Note: the PDK is modified. The flow below ran on IHP SG13G2 with a modified .lib file, in which the cells' delays, pin capacitances and power were randomly rescaled. The results are therefore not those of the original IHP SG13G2. The other PDK files (.lef, .gds, wire RC) are unchanged.

## src/rtl/msb_sched_pkg.sv

```systemverilog
`default_nettype none
// ============================================================================
//  Module      : msb_sched_pkg
//  Description : Shared sizing constants and state encoding for the
//                highest-bit-first request scheduler.
//  Revision    : 1.0 - initial release
// ============================================================================
package msb_sched_pkg;

    // Default request bitmap width and batch grant limit
    localparam int WIDTH      = 8;
    localparam int MAX_GRANTS = 3;
    localparam int POS_W      = $clog2(WIDTH);

    // Scheduler control states
    typedef enum logic [1:0] {
        IDLE  = 2'd0,
        GRANT = 2'd1,
        DONE  = 2'd2
    } state_t;

endpackage : msb_sched_pkg
`default_nettype wire

```

## src/rtl/msb_pos_enc.sv

```systemverilog
`default_nettype none
// ============================================================================
//  Module      : msb_pos_enc
//  Description : Combinational highest-set-bit encoder. pos is the index of
//                the most significant set bit; valid flags a non-zero input.
//  Revision    : 1.0 - initial release
// ============================================================================
module msb_pos_enc #(
    parameter int WIDTH = msb_sched_pkg::WIDTH,
    parameter int POS_W = msb_sched_pkg::POS_W
) (
    input  logic [WIDTH-1:0] vec,
    output logic [POS_W-1:0] pos,
    output logic             valid
);

    // Scan upward so the highest set bit is the last one to win
    always_comb begin
        pos   = '0;
        valid = 1'b0;
        for (int i = 0; i < WIDTH; i++) begin
            if (vec[i]) begin
                pos   = POS_W'(i);
                valid = 1'b1;
            end
        end
    end

endmodule : msb_pos_enc
`default_nettype wire

```

## src/rtl/msb_req_scheduler.sv

```systemverilog
`default_nettype none
// ============================================================================
//  Module      : msb_req_scheduler
//  Description : Accepts a request bitmap and grants up to MAX_GRANTS of its
//                set bits, highest position first, over a valid/ready grant
//                channel. Ends each batch with a one-cycle batch_done pulse
//                reporting how many set bits were left ungranted.
//  Revision    : 1.0 - initial release
// ============================================================================
module msb_req_scheduler
    import msb_sched_pkg::state_t;
    import msb_sched_pkg::IDLE;
    import msb_sched_pkg::GRANT;
    import msb_sched_pkg::DONE;
#(
    parameter int WIDTH      = msb_sched_pkg::WIDTH,
    parameter int MAX_GRANTS = msb_sched_pkg::MAX_GRANTS,
    parameter int POS_W      = msb_sched_pkg::POS_W
) (
    input  logic             clk,
    input  logic             rst,
    input  logic [WIDTH-1:0] req_vec,
    input  logic             req_valid,
    output logic             req_ready,
    output logic [POS_W-1:0] gnt_pos,
    output logic             gnt_valid,
    input  logic             gnt_ready,
    output logic             gnt_last,
    input  logic             abort,
    output logic             batch_done,
    output logic [POS_W:0]   drop_cnt
);

    // Counters hold values up to WIDTH, so they need one bit beyond POS_W
    localparam int CNT_W = POS_W + 1;

    state_t             state, state_n;
    logic [WIDTH-1:0]   pending, pending_n;
    logic [CNT_W-1:0]   grant_cnt, grant_cnt_n;
    logic [CNT_W-1:0]   set_cnt, set_cnt_n;

    logic [POS_W-1:0]   enc_pos;
    logic               enc_valid;
    logic [CNT_W-1:0]   req_popcnt;
    logic               pend_single;
    logic [WIDTH-1:0]   gnt_mask;
    logic               gnt_fire;

    // Highest pending requester is the next one to be granted
    msb_pos_enc #(
        .WIDTH (WIDTH),
        .POS_W (POS_W)
    ) u_pos_enc (
        .vec   (pending),
        .pos   (enc_pos),
        .valid (enc_valid)
    );

    // Number of set bits in the incoming request bitmap
    always_comb begin
        req_popcnt = '0;
        for (int i = 0; i < WIDTH; i++) begin
            req_popcnt = req_popcnt + CNT_W'(req_vec[i]);
        end
    end

    // Pending-register helpers: single-bit test and one-hot mask of the grant
    always_comb begin
        pend_single       = enc_valid && ((pending & (pending - WIDTH'(1))) == '0);
        gnt_mask          = '0;
        gnt_mask[enc_pos] = 1'b1;
    end

    // Output decode from registered state only
    always_comb begin
        req_ready  = (state == IDLE);
        gnt_valid  = (state == GRANT) && enc_valid;
        gnt_pos    = gnt_valid ? enc_pos : '0;
        gnt_last   = gnt_valid &&
                     ((grant_cnt == CNT_W'(MAX_GRANTS - 1)) || pend_single);
        gnt_fire   = gnt_valid && gnt_ready;
        batch_done = (state == DONE);
        drop_cnt   = '0;
        if (state == DONE) begin
            // Saturate so the difference can never wrap below zero
            drop_cnt = (set_cnt >= grant_cnt) ? (set_cnt - grant_cnt) : '0;
        end
    end

    // Next-state and next-register logic
    always_comb begin
        state_n     = state;
        pending_n   = pending;
        grant_cnt_n = grant_cnt;
        set_cnt_n   = set_cnt;
        case (state)
            IDLE: begin
                if (req_valid) begin
                    pending_n   = req_vec;
                    set_cnt_n   = req_popcnt;
                    grant_cnt_n = '0;
                    state_n     = (req_vec == '0) ? DONE : GRANT;
                end
            end
            GRANT: begin
                // A grant taken in the same cycle as abort still counts
                if (gnt_fire) begin
                    pending_n   = pending & ~gnt_mask;
                    grant_cnt_n = grant_cnt + CNT_W'(1);
                end
                if ((gnt_fire && gnt_last) || abort || !enc_valid) begin
                    state_n = DONE;
                end
            end
            DONE: begin
                state_n = IDLE;
            end
            default: begin
                state_n = IDLE;
            end
        endcase
    end

    // State and datapath registers with asynchronous reset
    always_ff @(posedge clk or posedge rst) begin
        if (rst) begin
            state     <= IDLE;
            pending   <= '0;
            grant_cnt <= '0;
            set_cnt   <= '0;
        end else begin
            state     <= state_n;
            pending   <= pending_n;
            grant_cnt <= grant_cnt_n;
            set_cnt   <= set_cnt_n;
        end
    end

endmodule : msb_req_scheduler
`default_nettype wire

```

## config.mk

```make
export PLATFORM = ihp-sg13g2
export DESIGN_NAME = msb_req_scheduler
export DESIGN_NICKNAME = d
export VERILOG_FILES = /design/src/rtl/msb_sched_pkg.sv /design/src/rtl/msb_pos_enc.sv /design/src/rtl/msb_req_scheduler.sv
export SDC_FILE = /design/constraint.sdc
export NUM_CORES = 1
export LEC_CHECK = 0
export ABC_AREA = 1
export BUFFER_PORTS_ARGS = -buffer_cell sg13g2_buf_2
export CORE_UTILIZATION = 56
export CTS_CLUSTER_SIZE = 8
export DETAILED_ROUTE_END_ITERATION = 6
export GPL_ROUTABILITY_DRIVEN = 0
export LIB_FILES = /design/modified/sg13g2_stdcell_typ_1p20V_25C.lib
export PLACE_DENSITY = 0.8
export SLEW_MARGIN = 20
export SYNTH_ARGS = -nofsm -noshare
export SYNTH_HDL_FRONTEND = slang
export SYNTH_SLANG_ARGS = --single-unit
```

## constraint.sdc

```tcl
create_clock -name clk -period 1.2 [get_ports clk]
set_clock_uncertainty 0.15 [all_clocks]
set_input_delay 0.06 -clock clk [delete_from_list [all_inputs] [get_ports clk]]
set_output_delay 0.06 -clock clk [all_outputs]
set_load 0.02 [all_outputs]
```

## ihp-sg13g2_excerpts/config.mk

```make
# Excerpt of ihp-sg13g2/config.mk
# The design's config.mk overrides what is set with ?=.
export DONT_USE_CELLS += \
sg13g2_lgcp_1 \
sg13g2_sighold \
sg13g2_slgcp_1 \
sg13g2_dfrbp_2
export MIN_ROUTING_LAYER    ?= Metal2
export MAX_ROUTING_LAYER    ?= Metal5
```

## ihp-sg13g2_excerpts/tech.lef

```lef
# Excerpt of ihp-sg13g2/lef/sg13g2_tech.lef
LAYER Metal2
  TYPE ROUTING ;
  DIRECTION VERTICAL ;
  PITCH 0.48 ;
  WIDTH 0.20 ;
END Metal2
LAYER Metal3
  TYPE ROUTING ;
  DIRECTION HORIZONTAL ;
  PITCH 0.42 ;
  WIDTH 0.20 ;
END Metal3
LAYER Metal4
  TYPE ROUTING ;
  DIRECTION VERTICAL ;
  PITCH 0.48 ;
  WIDTH 0.20 ;
END Metal4
LAYER Metal5
  TYPE ROUTING ;
  DIRECTION HORIZONTAL ;
  PITCH 0.42 ;
  WIDTH 0.20 ;
END Metal5
# Excerpt of ihp-sg13g2/lef/sg13g2_stdcell.lef
SITE CoreSite
  CLASS CORE ;
  SIZE 0.48 BY 3.78 ;
END CoreSite
```

## ihp-sg13g2_excerpts/setRC.tcl

```tcl
# Excerpt of ihp-sg13g2/setRC.tcl
# kohm/um and pF/um, for estimates until the routed wires are extracted.
set_layer_rc -layer Metal2 -resistance 2.53519E-03 -capacitance 1.69121E-04
set_layer_rc -layer Metal3 -resistance 1.54329E-03 -capacitance 1.82832E-04
set_layer_rc -layer Metal4 -resistance 6.31424E-04 -capacitance 1.66454E-04
set_layer_rc -layer Metal5 -resistance 6.84051E-04 -capacitance 8.57431E-05
set_wire_rc -signal -resistance 2.07259E-03 -capacitance 1.73072E-04
set_wire_rc -clock -resistance 2.48603E-03 -capacitance 1.44812E-04
```

## ihp-sg13g2_excerpts/modified/cells.lib

```liberty
/* Modified .lib (not the original IHP SG13G2 values) */
/* Excerpt of the modified library that the flow read. Cells: for some kinds of gate, the type with
   the most instances after synthesis. Some cells of the worst setup path after synthesis are
   included. Delay tables are given for some arcs of that path, cut to the rows and columns near its
   slews and loads. Of an arc's conditions, only those that set its delay on the path are kept. The
   other tables are samples, cut to their first index points. Other cells, attributes and tables are
   omitted. */
/* /design/modified/sg13g2_stdcell_typ_1p20V_25C.lib (modified) */
library (sg13g2_stdcell_typ_1p20V_25C) {
  delay_model : table_lookup;
  capacitive_load_unit (1,pf);
  leakage_power_unit : "1pW";
  time_unit : "1ns";
  voltage_unit : "1V";
  nom_voltage : 1.2;
  power_lut_template (POWER_7x7ds1) {
    variable_1 : input_transition_time;
    variable_2 : total_output_net_capacitance;
  }
  lu_table_template (TIMING_DELAY_7x7ds1) {
    variable_1 : input_net_transition;
    variable_2 : total_output_net_capacitance;
  }
  power_lut_template (passive_POWER_7x1ds1) {
    variable_1 : input_transition_time;
  }
  cell (sg13g2_a21oi_1) {
    area : 9.072;
    cell_leakage_power : 88.1473;
    pin (Y) {
      direction : "output";
      function : "!((A1*A2)+B1)";
      max_capacitance : 0.3;
      timing () {
        related_pin : "B1";
        timing_sense : negative_unate;
        timing_type : combinational;
        when : "(A1 * !A2)";
        cell_fall (TIMING_DELAY_7x7ds1) {
          index_1 ("0.0186, 0.0966, 0.174");
          index_2 ("0.001, 0.0234, 0.039");
          values ( \
            "0.0195898, 0.0654307, 0.0959904", \
            "0.0387627, 0.10606, 0.139288", \
            "0.0489653, 0.136417, 0.175373" \
          );
        }
      }
      internal_power () {
        related_pin : "B1";
        rise_power (POWER_7x7ds1) {
          index_1 ("0.0186, 0.0966, 0.174");
          index_2 ("0.001, 0.0234");
          values ( \
            "0.00154335, 0.00185128", \
            "0.00150244, 0.00168001", \
            "0.00160842, 0.00162732" \
          );
        }
      }
    }
    pin (A1) {
      direction : "input";
      capacitance : 0.00298378;
    }
    pin (A2) {
      direction : "input";
      capacitance : 0.003019;
    }
    pin (B1) {
      direction : "input";
      capacitance : 0.00284951;
    }
  }
  cell (sg13g2_and2_1) {
    area : 9.072;
    cell_leakage_power : 110.088;
    pin (X) {
      direction : "output";
      function : "(A*B)";
      max_capacitance : 0.3;
      timing () {
        related_pin : "A";
        timing_sense : positive_unate;
        timing_type : combinational;
        cell_rise (TIMING_DELAY_7x7ds1) {
          index_1 ("0.0186, 0.0966");
          index_2 ("0.001, 0.0234, 0.039");
          values ( \
            "0.0656345, 0.133731, 0.176997", \
            "0.0975023, 0.166563, 0.209753" \
          );
        }
      }
    }
    pin (A) {
      direction : "input";
      capacitance : 0.00236458;
    }
    pin (B) {
      direction : "input";
      capacitance : 0.00235859;
    }
  }
  cell (sg13g2_buf_1) {
    area : 7.2576;
    cell_leakage_power : 61.7775;
    pin (X) {
      direction : "output";
      function : "A";
      max_capacitance : 0.3;
      timing () {
        related_pin : "A";
        timing_sense : positive_unate;
        timing_type : combinational;
        cell_rise (TIMING_DELAY_7x7ds1) {
          index_1 ("0.0186, 0.0966, 0.174");
          index_2 ("0.001, 0.0234, 0.039");
          values ( \
            "0.0501979, 0.116468, 0.16048", \
            "0.083804, 0.15072, 0.194804", \
            "0.104826, 0.172487, 0.216486" \
          );
        }
      }
    }
    pin (A) {
      direction : "input";
      capacitance : 0.00212759;
    }
  }
  cell (sg13g2_dfrbpq_1) {
    area : 48.9888;
    cell_leakage_power : 265.468;
    pin (Q) {
      direction : "output";
      function : "IQ";
      max_capacitance : 0.3;
      timing () {
        related_pin : "CLK";
        timing_sense : non_unate;
        timing_type : rising_edge;
        cell_fall (TIMING_DELAY_7x7ds1) {
          index_1 ("0.0186, 0.0966");
          index_2 ("0.001, 0.0234, 0.039");
          values ( \
            "0.129599, 0.175659, 0.204734", \
            "0.161191, 0.207357, 0.236547" \
          );
        }
      }
    }
    pin (CLK) {
      direction : "input";
      capacitance : 0.00207726;
      internal_power () {
        rise_power (passive_POWER_7x1ds1) {
          index_1 ("0.0186, 0.0966");
          values ( \
            "0.00972118, 0.00938124" \
          );
        }
      }
    }
    pin (D) {
      direction : "input";
      capacitance : 0.00106471;
    }
    pin (RESET_B) {
      direction : "input";
      capacitance : 0.00381499;
    }
    ff (IQ,IQN) {
      clear : "RESET_B'";
      clocked_on : "CLK";
      next_state : "D";
    }
  }
  cell (sg13g2_inv_1) {
    area : 5.4432;
    cell_leakage_power : 49.7725;
    pin (Y) {
      direction : "output";
      function : "!(A)";
      max_capacitance : 0.3;
    }
    pin (A) {
      direction : "input";
      capacitance : 0.00232263;
    }
  }
  cell (sg13g2_inv_2) {
    area : 7.2576;
    pin (Y) {
      direction : "output";
      function : "!(A)";
      max_capacitance : 0.6;
      timing () {
        related_pin : "A";
        timing_sense : negative_unate;
        timing_type : combinational;
        cell_rise (TIMING_DELAY_7x7ds1) {
          index_1 ("0.0186, 0.0966");
          index_2 ("0.001, 0.0468");
          values ( \
            "0.0225311, 0.106221", \
            "0.042416, 0.159662" \
          );
        }
      }
    }
    pin (A) {
      direction : "input";
      capacitance : 0.00459665;
    }
  }
  cell (sg13g2_nand2_1) {
    area : 7.2576;
    cell_leakage_power : 83.683;
    pin (Y) {
      direction : "output";
      function : "!(A*B)";
      max_capacitance : 0.3;
    }
    pin (A) {
      direction : "input";
      capacitance : 0.0024819;
    }
    pin (B) {
      direction : "input";
      capacitance : 0.00256118;
    }
  }
  cell (sg13g2_nand3_1) {
    area : 9.072;
    pin (Y) {
      direction : "output";
      function : "!(A*B*C)";
      max_capacitance : 0.3;
      timing () {
        related_pin : "A";
        timing_sense : negative_unate;
        timing_type : combinational;
        cell_fall (TIMING_DELAY_7x7ds1) {
          index_1 ("0.0186, 0.0966");
          index_2 ("0.001, 0.0234");
          values ( \
            "0.047444, 0.194662", \
            "0.0749742, 0.234447" \
          );
        }
      }
    }
    pin (A) {
      direction : "input";
      capacitance : 0.0024766;
    }
    pin (B) {
      direction : "input";
      capacitance : 0.00258816;
    }
    pin (C) {
      direction : "input";
      capacitance : 0.00256209;
    }
  }
  cell (sg13g2_nor2_1) {
    area : 7.2576;
    cell_leakage_power : 59.7049;
    pin (Y) {
      direction : "output";
      function : "!(A+B)";
      max_capacitance : 0.3;
      timing () {
        related_pin : "B";
        timing_sense : negative_unate;
        timing_type : combinational;
        cell_fall (TIMING_DELAY_7x7ds1) {
          index_1 ("0.0186, 0.0966, 0.174");
          index_2 ("0.001, 0.0234");
          values ( \
            "0.0210612, 0.070791", \
            "0.0414686, 0.11499", \
            "0.0523619, 0.147991" \
          );
        }
      }
    }
    pin (A) {
      direction : "input";
      capacitance : 0.00328393;
    }
    pin (B) {
      direction : "input";
      capacitance : 0.00315258;
    }
  }
  cell (sg13g2_o21ai_1) {
    area : 9.072;
    cell_leakage_power : 81.0496;
    pin (Y) {
      direction : "output";
      function : "!((A1+A2)*B1)";
      max_capacitance : 0.3;
      timing () {
        related_pin : "B1";
        timing_sense : negative_unate;
        timing_type : combinational;
        when : "(!A1 * A2)";
        cell_rise (TIMING_DELAY_7x7ds1) {
          index_1 ("0.0186, 0.0966, 0.174");
          index_2 ("0.001, 0.0234");
          values ( \
            "0.0233281, 0.0924381", \
            "0.0444929, 0.131058", \
            "0.0556359, 0.163271" \
          );
        }
      }
      internal_power () {
        related_pin : "B1";
        rise_power (POWER_7x7ds1) {
          index_1 ("0.0186, 0.0966, 0.174");
          index_2 ("0.001, 0.0234");
          values ( \
            "0.00144996, 0.00188966", \
            "0.00131865, 0.00168758", \
            "0.0014456, 0.00156373" \
          );
        }
      }
    }
    pin (A1) {
      direction : "input";
      capacitance : 0.00236009;
    }
    pin (A2) {
      direction : "input";
      capacitance : 0.00233842;
    }
    pin (B1) {
      direction : "input";
      capacitance : 0.00224674;
    }
  }
  cell (sg13g2_or2_1) {
    area : 9.072;
    cell_leakage_power : 93.0649;
    pin (X) {
      direction : "output";
      function : "(A+B)";
      max_capacitance : 0.3;
      timing () {
        related_pin : "A";
        timing_sense : positive_unate;
        timing_type : combinational;
        cell_rise (TIMING_DELAY_7x7ds1) {
          index_1 ("0.0186, 0.0966");
          index_2 ("0.001, 0.0234");
          values ( \
            "0.0479117, 0.10399", \
            "0.0795008, 0.136024" \
          );
        }
      }
    }
    pin (A) {
      direction : "input";
      capacitance : 0.00219719;
    }
    pin (B) {
      direction : "input";
      capacitance : 0.00204444;
    }
  }
  cell (sg13g2_xnor2_1) {
    area : 14.5152;
    cell_leakage_power : 155.814;
    pin (Y) {
      direction : "output";
      function : "!(A^B)";
      max_capacitance : 0.3;
      timing () {
        related_pin : "A";
        timing_sense : non_unate;
        timing_type : combinational;
        cell_rise (TIMING_DELAY_7x7ds1) {
          index_1 ("0.0186, 0.0966, 0.174");
          index_2 ("0.001, 0.0234");
          values ( \
            "0.041885, 0.14354", \
            "0.0630921, 0.168309", \
            "0.0762663, 0.189703" \
          );
        }
      }
    }
    pin (A) {
      direction : "input";
      capacitance : 0.004385;
    }
    pin (B) {
      direction : "input";
      capacitance : 0.00396888;
    }
  }
}
```

The following results are with the modified .lib, not the original.
Use of the excerpt's cells after synthesis
Cells by type: inv_1 (count 27, area 147.0 um2); nor2_1 (count 21, area 152.4 um2); dfrbpq_1 (count 18, area 881.8 um2); a21oi_1 (count 17, area 154.2 um2); o21ai_1 (count 17, area 154.2 um2); nand2_1 (count 17, area 123.4 um2); xnor2_1 (count 10, area 145.2 um2); nand3_1 (count 6, area 54.4 um2); and2_1 (count 3, area 27.2 um2); inv_2 (count 3, area 21.8 um2); or2_1 (count 2, area 18.1 um2); buf_1 (count 2, area 14.5 um2); other types (11) (count 35, area 377.4 um2); all cells (count 178, area 2271.6 um2).

Cell delays on the worst setup path before layout
OpenSTA, ideal clock, no wires.

Path type: reg-to-output. Launch clock arrival: 0.0000 ns.

Arc by arc: dfrbpq_1 (arc CLK -> Q, edges rise -> fall, slew at the input 0.0000 ns, load 0.0045 pF, arc delay 0.1293 ns, output arrival 0.1293 ns); inv_2 (arc A -> Y, edges fall -> rise, slew at the input 0.0206 ns, load 0.0176 pF, arc delay 0.0537 ns, output arrival 0.1830 ns); nor2_1 (arc B -> Y, edges rise -> fall, slew at the input 0.0541 ns, load 0.0023 pF, arc delay 0.0338 ns, output arrival 0.2168 ns); inv_1 (arc A -> Y, edges fall -> rise, slew at the input 0.0218 ns, load 0.0087 pF, arc delay 0.0552 ns, output arrival 0.2720 ns); nand2_1 (arc A -> Y, edges rise -> fall, slew at the input 0.0549 ns, load 0.0023 pF, arc delay 0.0504 ns, output arrival 0.3223 ns); inv_1 (arc A -> Y, edges fall -> rise, slew at the input 0.0354 ns, load 0.0061 pF, arc delay 0.0512 ns, output arrival 0.3735 ns); a21oi_1 (arc B1 -> Y, edges rise -> fall, slew at the input 0.0455 ns, load 0.0055 pF, arc delay 0.0369 ns, output arrival 0.4104 ns); nor2b_1 (arc A -> Y, edges fall -> rise, slew at the input 0.0495 ns, load 0.0061 pF, arc delay 0.0729 ns, output arrival 0.4832 ns); a21oi_1 (arc B1 -> Y, edges rise -> fall, slew at the input 0.0712 ns, load 0.0053 pF, arc delay 0.0440 ns, output arrival 0.5272 ns); o21ai_1 (arc B1 -> Y, edges fall -> rise, slew at the input 0.0492 ns, load 0.0025 pF, arc delay 0.0368 ns, output arrival 0.5640 ns); nand3_1 (arc A -> Y, edges rise -> fall, slew at the input 0.0576 ns, load 0.0089 pF, arc delay 0.1151 ns, output arrival 0.6791 ns); nor3_1 (arc C -> Y, edges fall -> rise, slew at the input 0.1276 ns, load 0.0200 pF, arc delay 0.2548 ns, output arrival 0.9339 ns).

Data arrival time: 0.9339 ns. Required time: 0.9900 ns. Setup slack: 0.0561 ns.

The following results are with the modified .lib, not the original.
==> impl_metrics.csv <==
group,metric,value,unit
cells_and_area,multi_input_comb_area,1300,um^2
min_path,whs_path_depth,5,
critical_path,critical_path_required,0.99,ns
pwr,ir_drop,18.7,mV
grt,grt_use_total,0.0897,
critical_path,worstSetupPathType,"flip-flop to output pin",
critical_path,r2r_start,"pending[4]$_DFFE_PP0P_",
logic_synthesis,synthSimpleGateAreaFrac,0.295,
logic_synthesis,post_synth_num_cell_types,23,
min_path,hp-class,"input port to flip-flop",
critical_path,critical_path_peak_fanout,3,
clock_network,clk-insertion-delay-late,0.20,ns
outcome,violations,"setup timing",
sta,drv_fanout,0,
cells_and_area,num-fill-cells,126,
logic_synthesis,post_synth.cell_area_avg,12.8,um^2
routing,totalWireLength,6920,um
sta,max_slew_margin,0.901,
pwr,power,3290,uW
outcome,run_status,"finished with violations",
clock_network,cts.reportedPaths.clkPinSlew,0.07,ns
die,die_width,98.7,um
logic_synthesis,ys_ff_latch,18,
logic_synthesis,netlist.area_leader.share,0.388,
critical_path,timing.rr.end,"grant_cnt[2]$_DFFE_PP0P_",
pwr,leakage,0.0410,uW
routing,vias,1702,
cells_and_area,area_growth_syn_to_layout,47.8,%
cells_and_area,drive_gt1_frac,0.320,
sta,timing.final.max_slew_violations,0,
routing,wl_per_cell,25.1,um
die,ios,24,
logic_synthesis,synth_area_leaders,"sg13g2_dfrbpq_1 (39%), sg13g2_a21oi_1 (6.8%), sg13g2_o21ai_1 (6.8%)",
logic_synthesis,postSynthNetCount,191,
die,core.rowCount,16,
grt,globalRoute.totalOverflow,0,
logic_synthesis,synth_compound_area_frac,0.166,
clock_network,clock_tree_from_tritoncts,"done",
cells_and_area,num_antenna_cells,0,
cells_and_area,post-route-util,0.876,
logic_synthesis,syn-instance-count,178,
logic_synthesis,yosysSeqAreaShare,0.388,
logic_synthesis,post-synth-top-area-cell,"sg13g2_dfrbpq_1",
critical_path,reg2reg_slack,-0.09,ns
die,die_area,9740,um^2
sta,worst-slew-pin-transition,0.248,ns
routing,drt_antenna_net_count,0,
clock_network,clk_root_buffer_cell,"sg13g2_buf_2",
sta,final.setup.worst_slack,-0.346,ns
critical_path,cp-end-kind,"output pin",
logic_synthesis,synthMuxAreaShare,0,
logic_synthesis,netlist_area,2270,um^2
placed_design,dpl.hpwl,3680,um
sta,setup_violations,19,
grt,first_global_vias,1505,
sta,final_hold_viol_count,0,
placed_design,port-buffer-count,23,
cells_and_area,register_area,894,um^2
clock_network,htreeDepth,2,
logic_synthesis,synthXorXnorAreaFrac,0.0703,
routing,drt_iter0_drc,243,
clock_network,clock_sink_count,18,
min_path,whs_endpoint,"set_cnt[3]$_DFFE_PP0P_",
die,taps_inserted,0,
logic_synthesis,ys.warnings.count,1,
grt,largest_net_degree_at_the_start_of_global_routing,9,
routing,via_per_inst,6.19,
grt,first_pass_grt_wire_length,9360,um
die,chipHeight,98.7,um
critical_path,start_kind,"flip-flop",
sta,grt_setup_unrepaired,"yes",
grt,initial_antenna_violation_count,0,
logic_synthesis,synth_comb_area_leader,"simple AND/OR/NAND/NOR gates",
sta,layout_worst_path_cycle_share,1.29,
clock_network,cts-buffers-inserted,5,
critical_path,ff2ff_path_depth,12,
clock_network,clk_path_buf_depth,2,
cells_and_area,design.final.nets,288,
routing,detailed_router_iteration_count_before_antenna_repair,5,
sta,timing.fmax,647,MHz
pwr,p_per_area,981,nW/um^2
job,cap_viol_max_count,0,
critical_path,critPathArrivalTime,1.34,ns
sta,timing.final.crit_period,1.55,ns
die,start_util,0.593,
routing,drc,0,
min_path,hold_start,"req_vec[5]",
die,floorplan.core_area,3830,um^2
registers in the layout, summed over array words and instances, names as in the netlist:
signal	cells
grant_cnt	4
pending	8
set_cnt	4
state	2
layer usage:
metal | wire length (um) | part of all wire | track usage
Metal2 | 3340 | 0.48 | 0.252
Metal3 | 2580 | 0.37 | 0.121
Metal4 | 963 | 0.14 | 0.00359
Metal5 | 33 | 0.0048 | 0
cells by family (layout without fill, tap and decap cells):
kind of cell | Yosys count | in the layout
AO/OA/AOI/OAI | 39 | 39
XOR/XNOR | 11 | 11
buffers and inverters | 32 | 129
flip-flops | 18 | 18
AND/OR/NAND/NOR | 78 | 78
metrics by stage:
stage               instance area, um^2  instances  hold slack (ns)  setup TNS [ns]  setup WS (ns)
global placement                   2590        216           0.0918               0         0.0333
detailed placement                 2590        216           0.0999         -0.0995        -0.0327
floorplan                          2270        178          0.00730               0         0.0561
CTS                                3140        267           0.0535          -0.443         -0.153
global route                       3360        275            0.116           -3.80         -0.447
finish                             3360        275           0.0765           -1.71         -0.346
report_power, final:
group,internal [uW],switching [uW]
Clock,58.7,130
Sequential,1060,169
Combinational,653,1220
Total,1770,1520
how the worst max path moves through the flow:
stage	startpoint	to	slack [ns]	cells past startpoint
2_1_floorplan	grant_cnt[0]$_DFFE_PP0P_	drop_cnt[1]	0.06	11
3_3_place_gp	req_vec[0]	set_cnt[2]$_DFFE_PP0P_	0.03	10
3_5_place_dp	req_vec[0]	set_cnt[2]$_DFFE_PP0P_	-0.03	10
4_1_cts	grant_cnt[0]$_DFFE_PP0P_	drop_cnt[1]	-0.15	12
5_1_grt	grant_cnt[0]$_DFFE_PP0P_	drop_cnt[2]	-0.45	13
6_report	grant_cnt[0]$_DFFE_PP0P_	drop_cnt[2]	-0.35	13
worst max-delay path, stage by stage (launching register included):
cell and delay [ns]:
sg13g2_dfrbpq_1 0.16, sg13g2_inv_2 0.05, sg13g2_nor2_2 0.03, sg13g2_inv_2 0.04
sg13g2_nand2_2 0.06, sg13g2_inv_4 0.05, sg13g2_a21oi_2 0.04, sg13g2_nor2b_2 0.09
sg13g2_a21oi_2 0.05, sg13g2_o21ai_1 0.06, sg13g2_nand3_1 0.17, sg13g2_buf_2 0.12
sg13g2_nor3_2 0.09, sg13g2_buf_2 0.13
synthesized netlist by cell type, drive strengths merged:
cell    number
a21oi       17
a221oi       4
a22oi        1
and2         4
and3         1
buf          2
dfrbpq      18
inv         30
nand2       20
nand2b       2
nand3        6
nand4        3
nor2        29
nor2b        7
nor3         4
o21ai       17
or2          2
xnor2       10
xor2         1
cells in the final DEF, fill, tap and decap left out, types with 6 or more instances in the layout:
cell                  count
sg13g2_dfrbpq_1          11
sg13g2_a21oi_1           10
sg13g2_inv_2              8
sg13g2_dlygate4sd3_1     12
sg13g2_inv_1             18
sg13g2_a21oi_2            7
sg13g2_o21ai_1           17
sg13g2_nor2_1            16
sg13g2_nand3_1            6
sg13g2_nand2_1           12
sg13g2_nor2_2            13
sg13g2_buf_2             32
sg13g2_dfrbpq_2           7
sg13g2_xnor2_1           10
sg13g2_nand2_2            8
sg13g2_buf_1             50
repair_timing:
action                                  CTS  global route
hold buffers                             12             0
pin swaps                                10            14
hold endpoints to repair                 15             0
endpoints found under the setup margin    6            25
resized for setup                        17            37
setup buffers                            32            11
final cells by class:
| class | instances | share of cell area |
|---|---|---|
| Clock buffer | 7 | 0.0178 |
| Multi-Input combinational cell | 128 | 0.386 |
| Sequential cell | 18 | 0.266 |
| Timing Repair Buffer | 92 | 0.270 |
| Inverter | 30 | 0.0595 |
(Power assumes the default switching activity.)
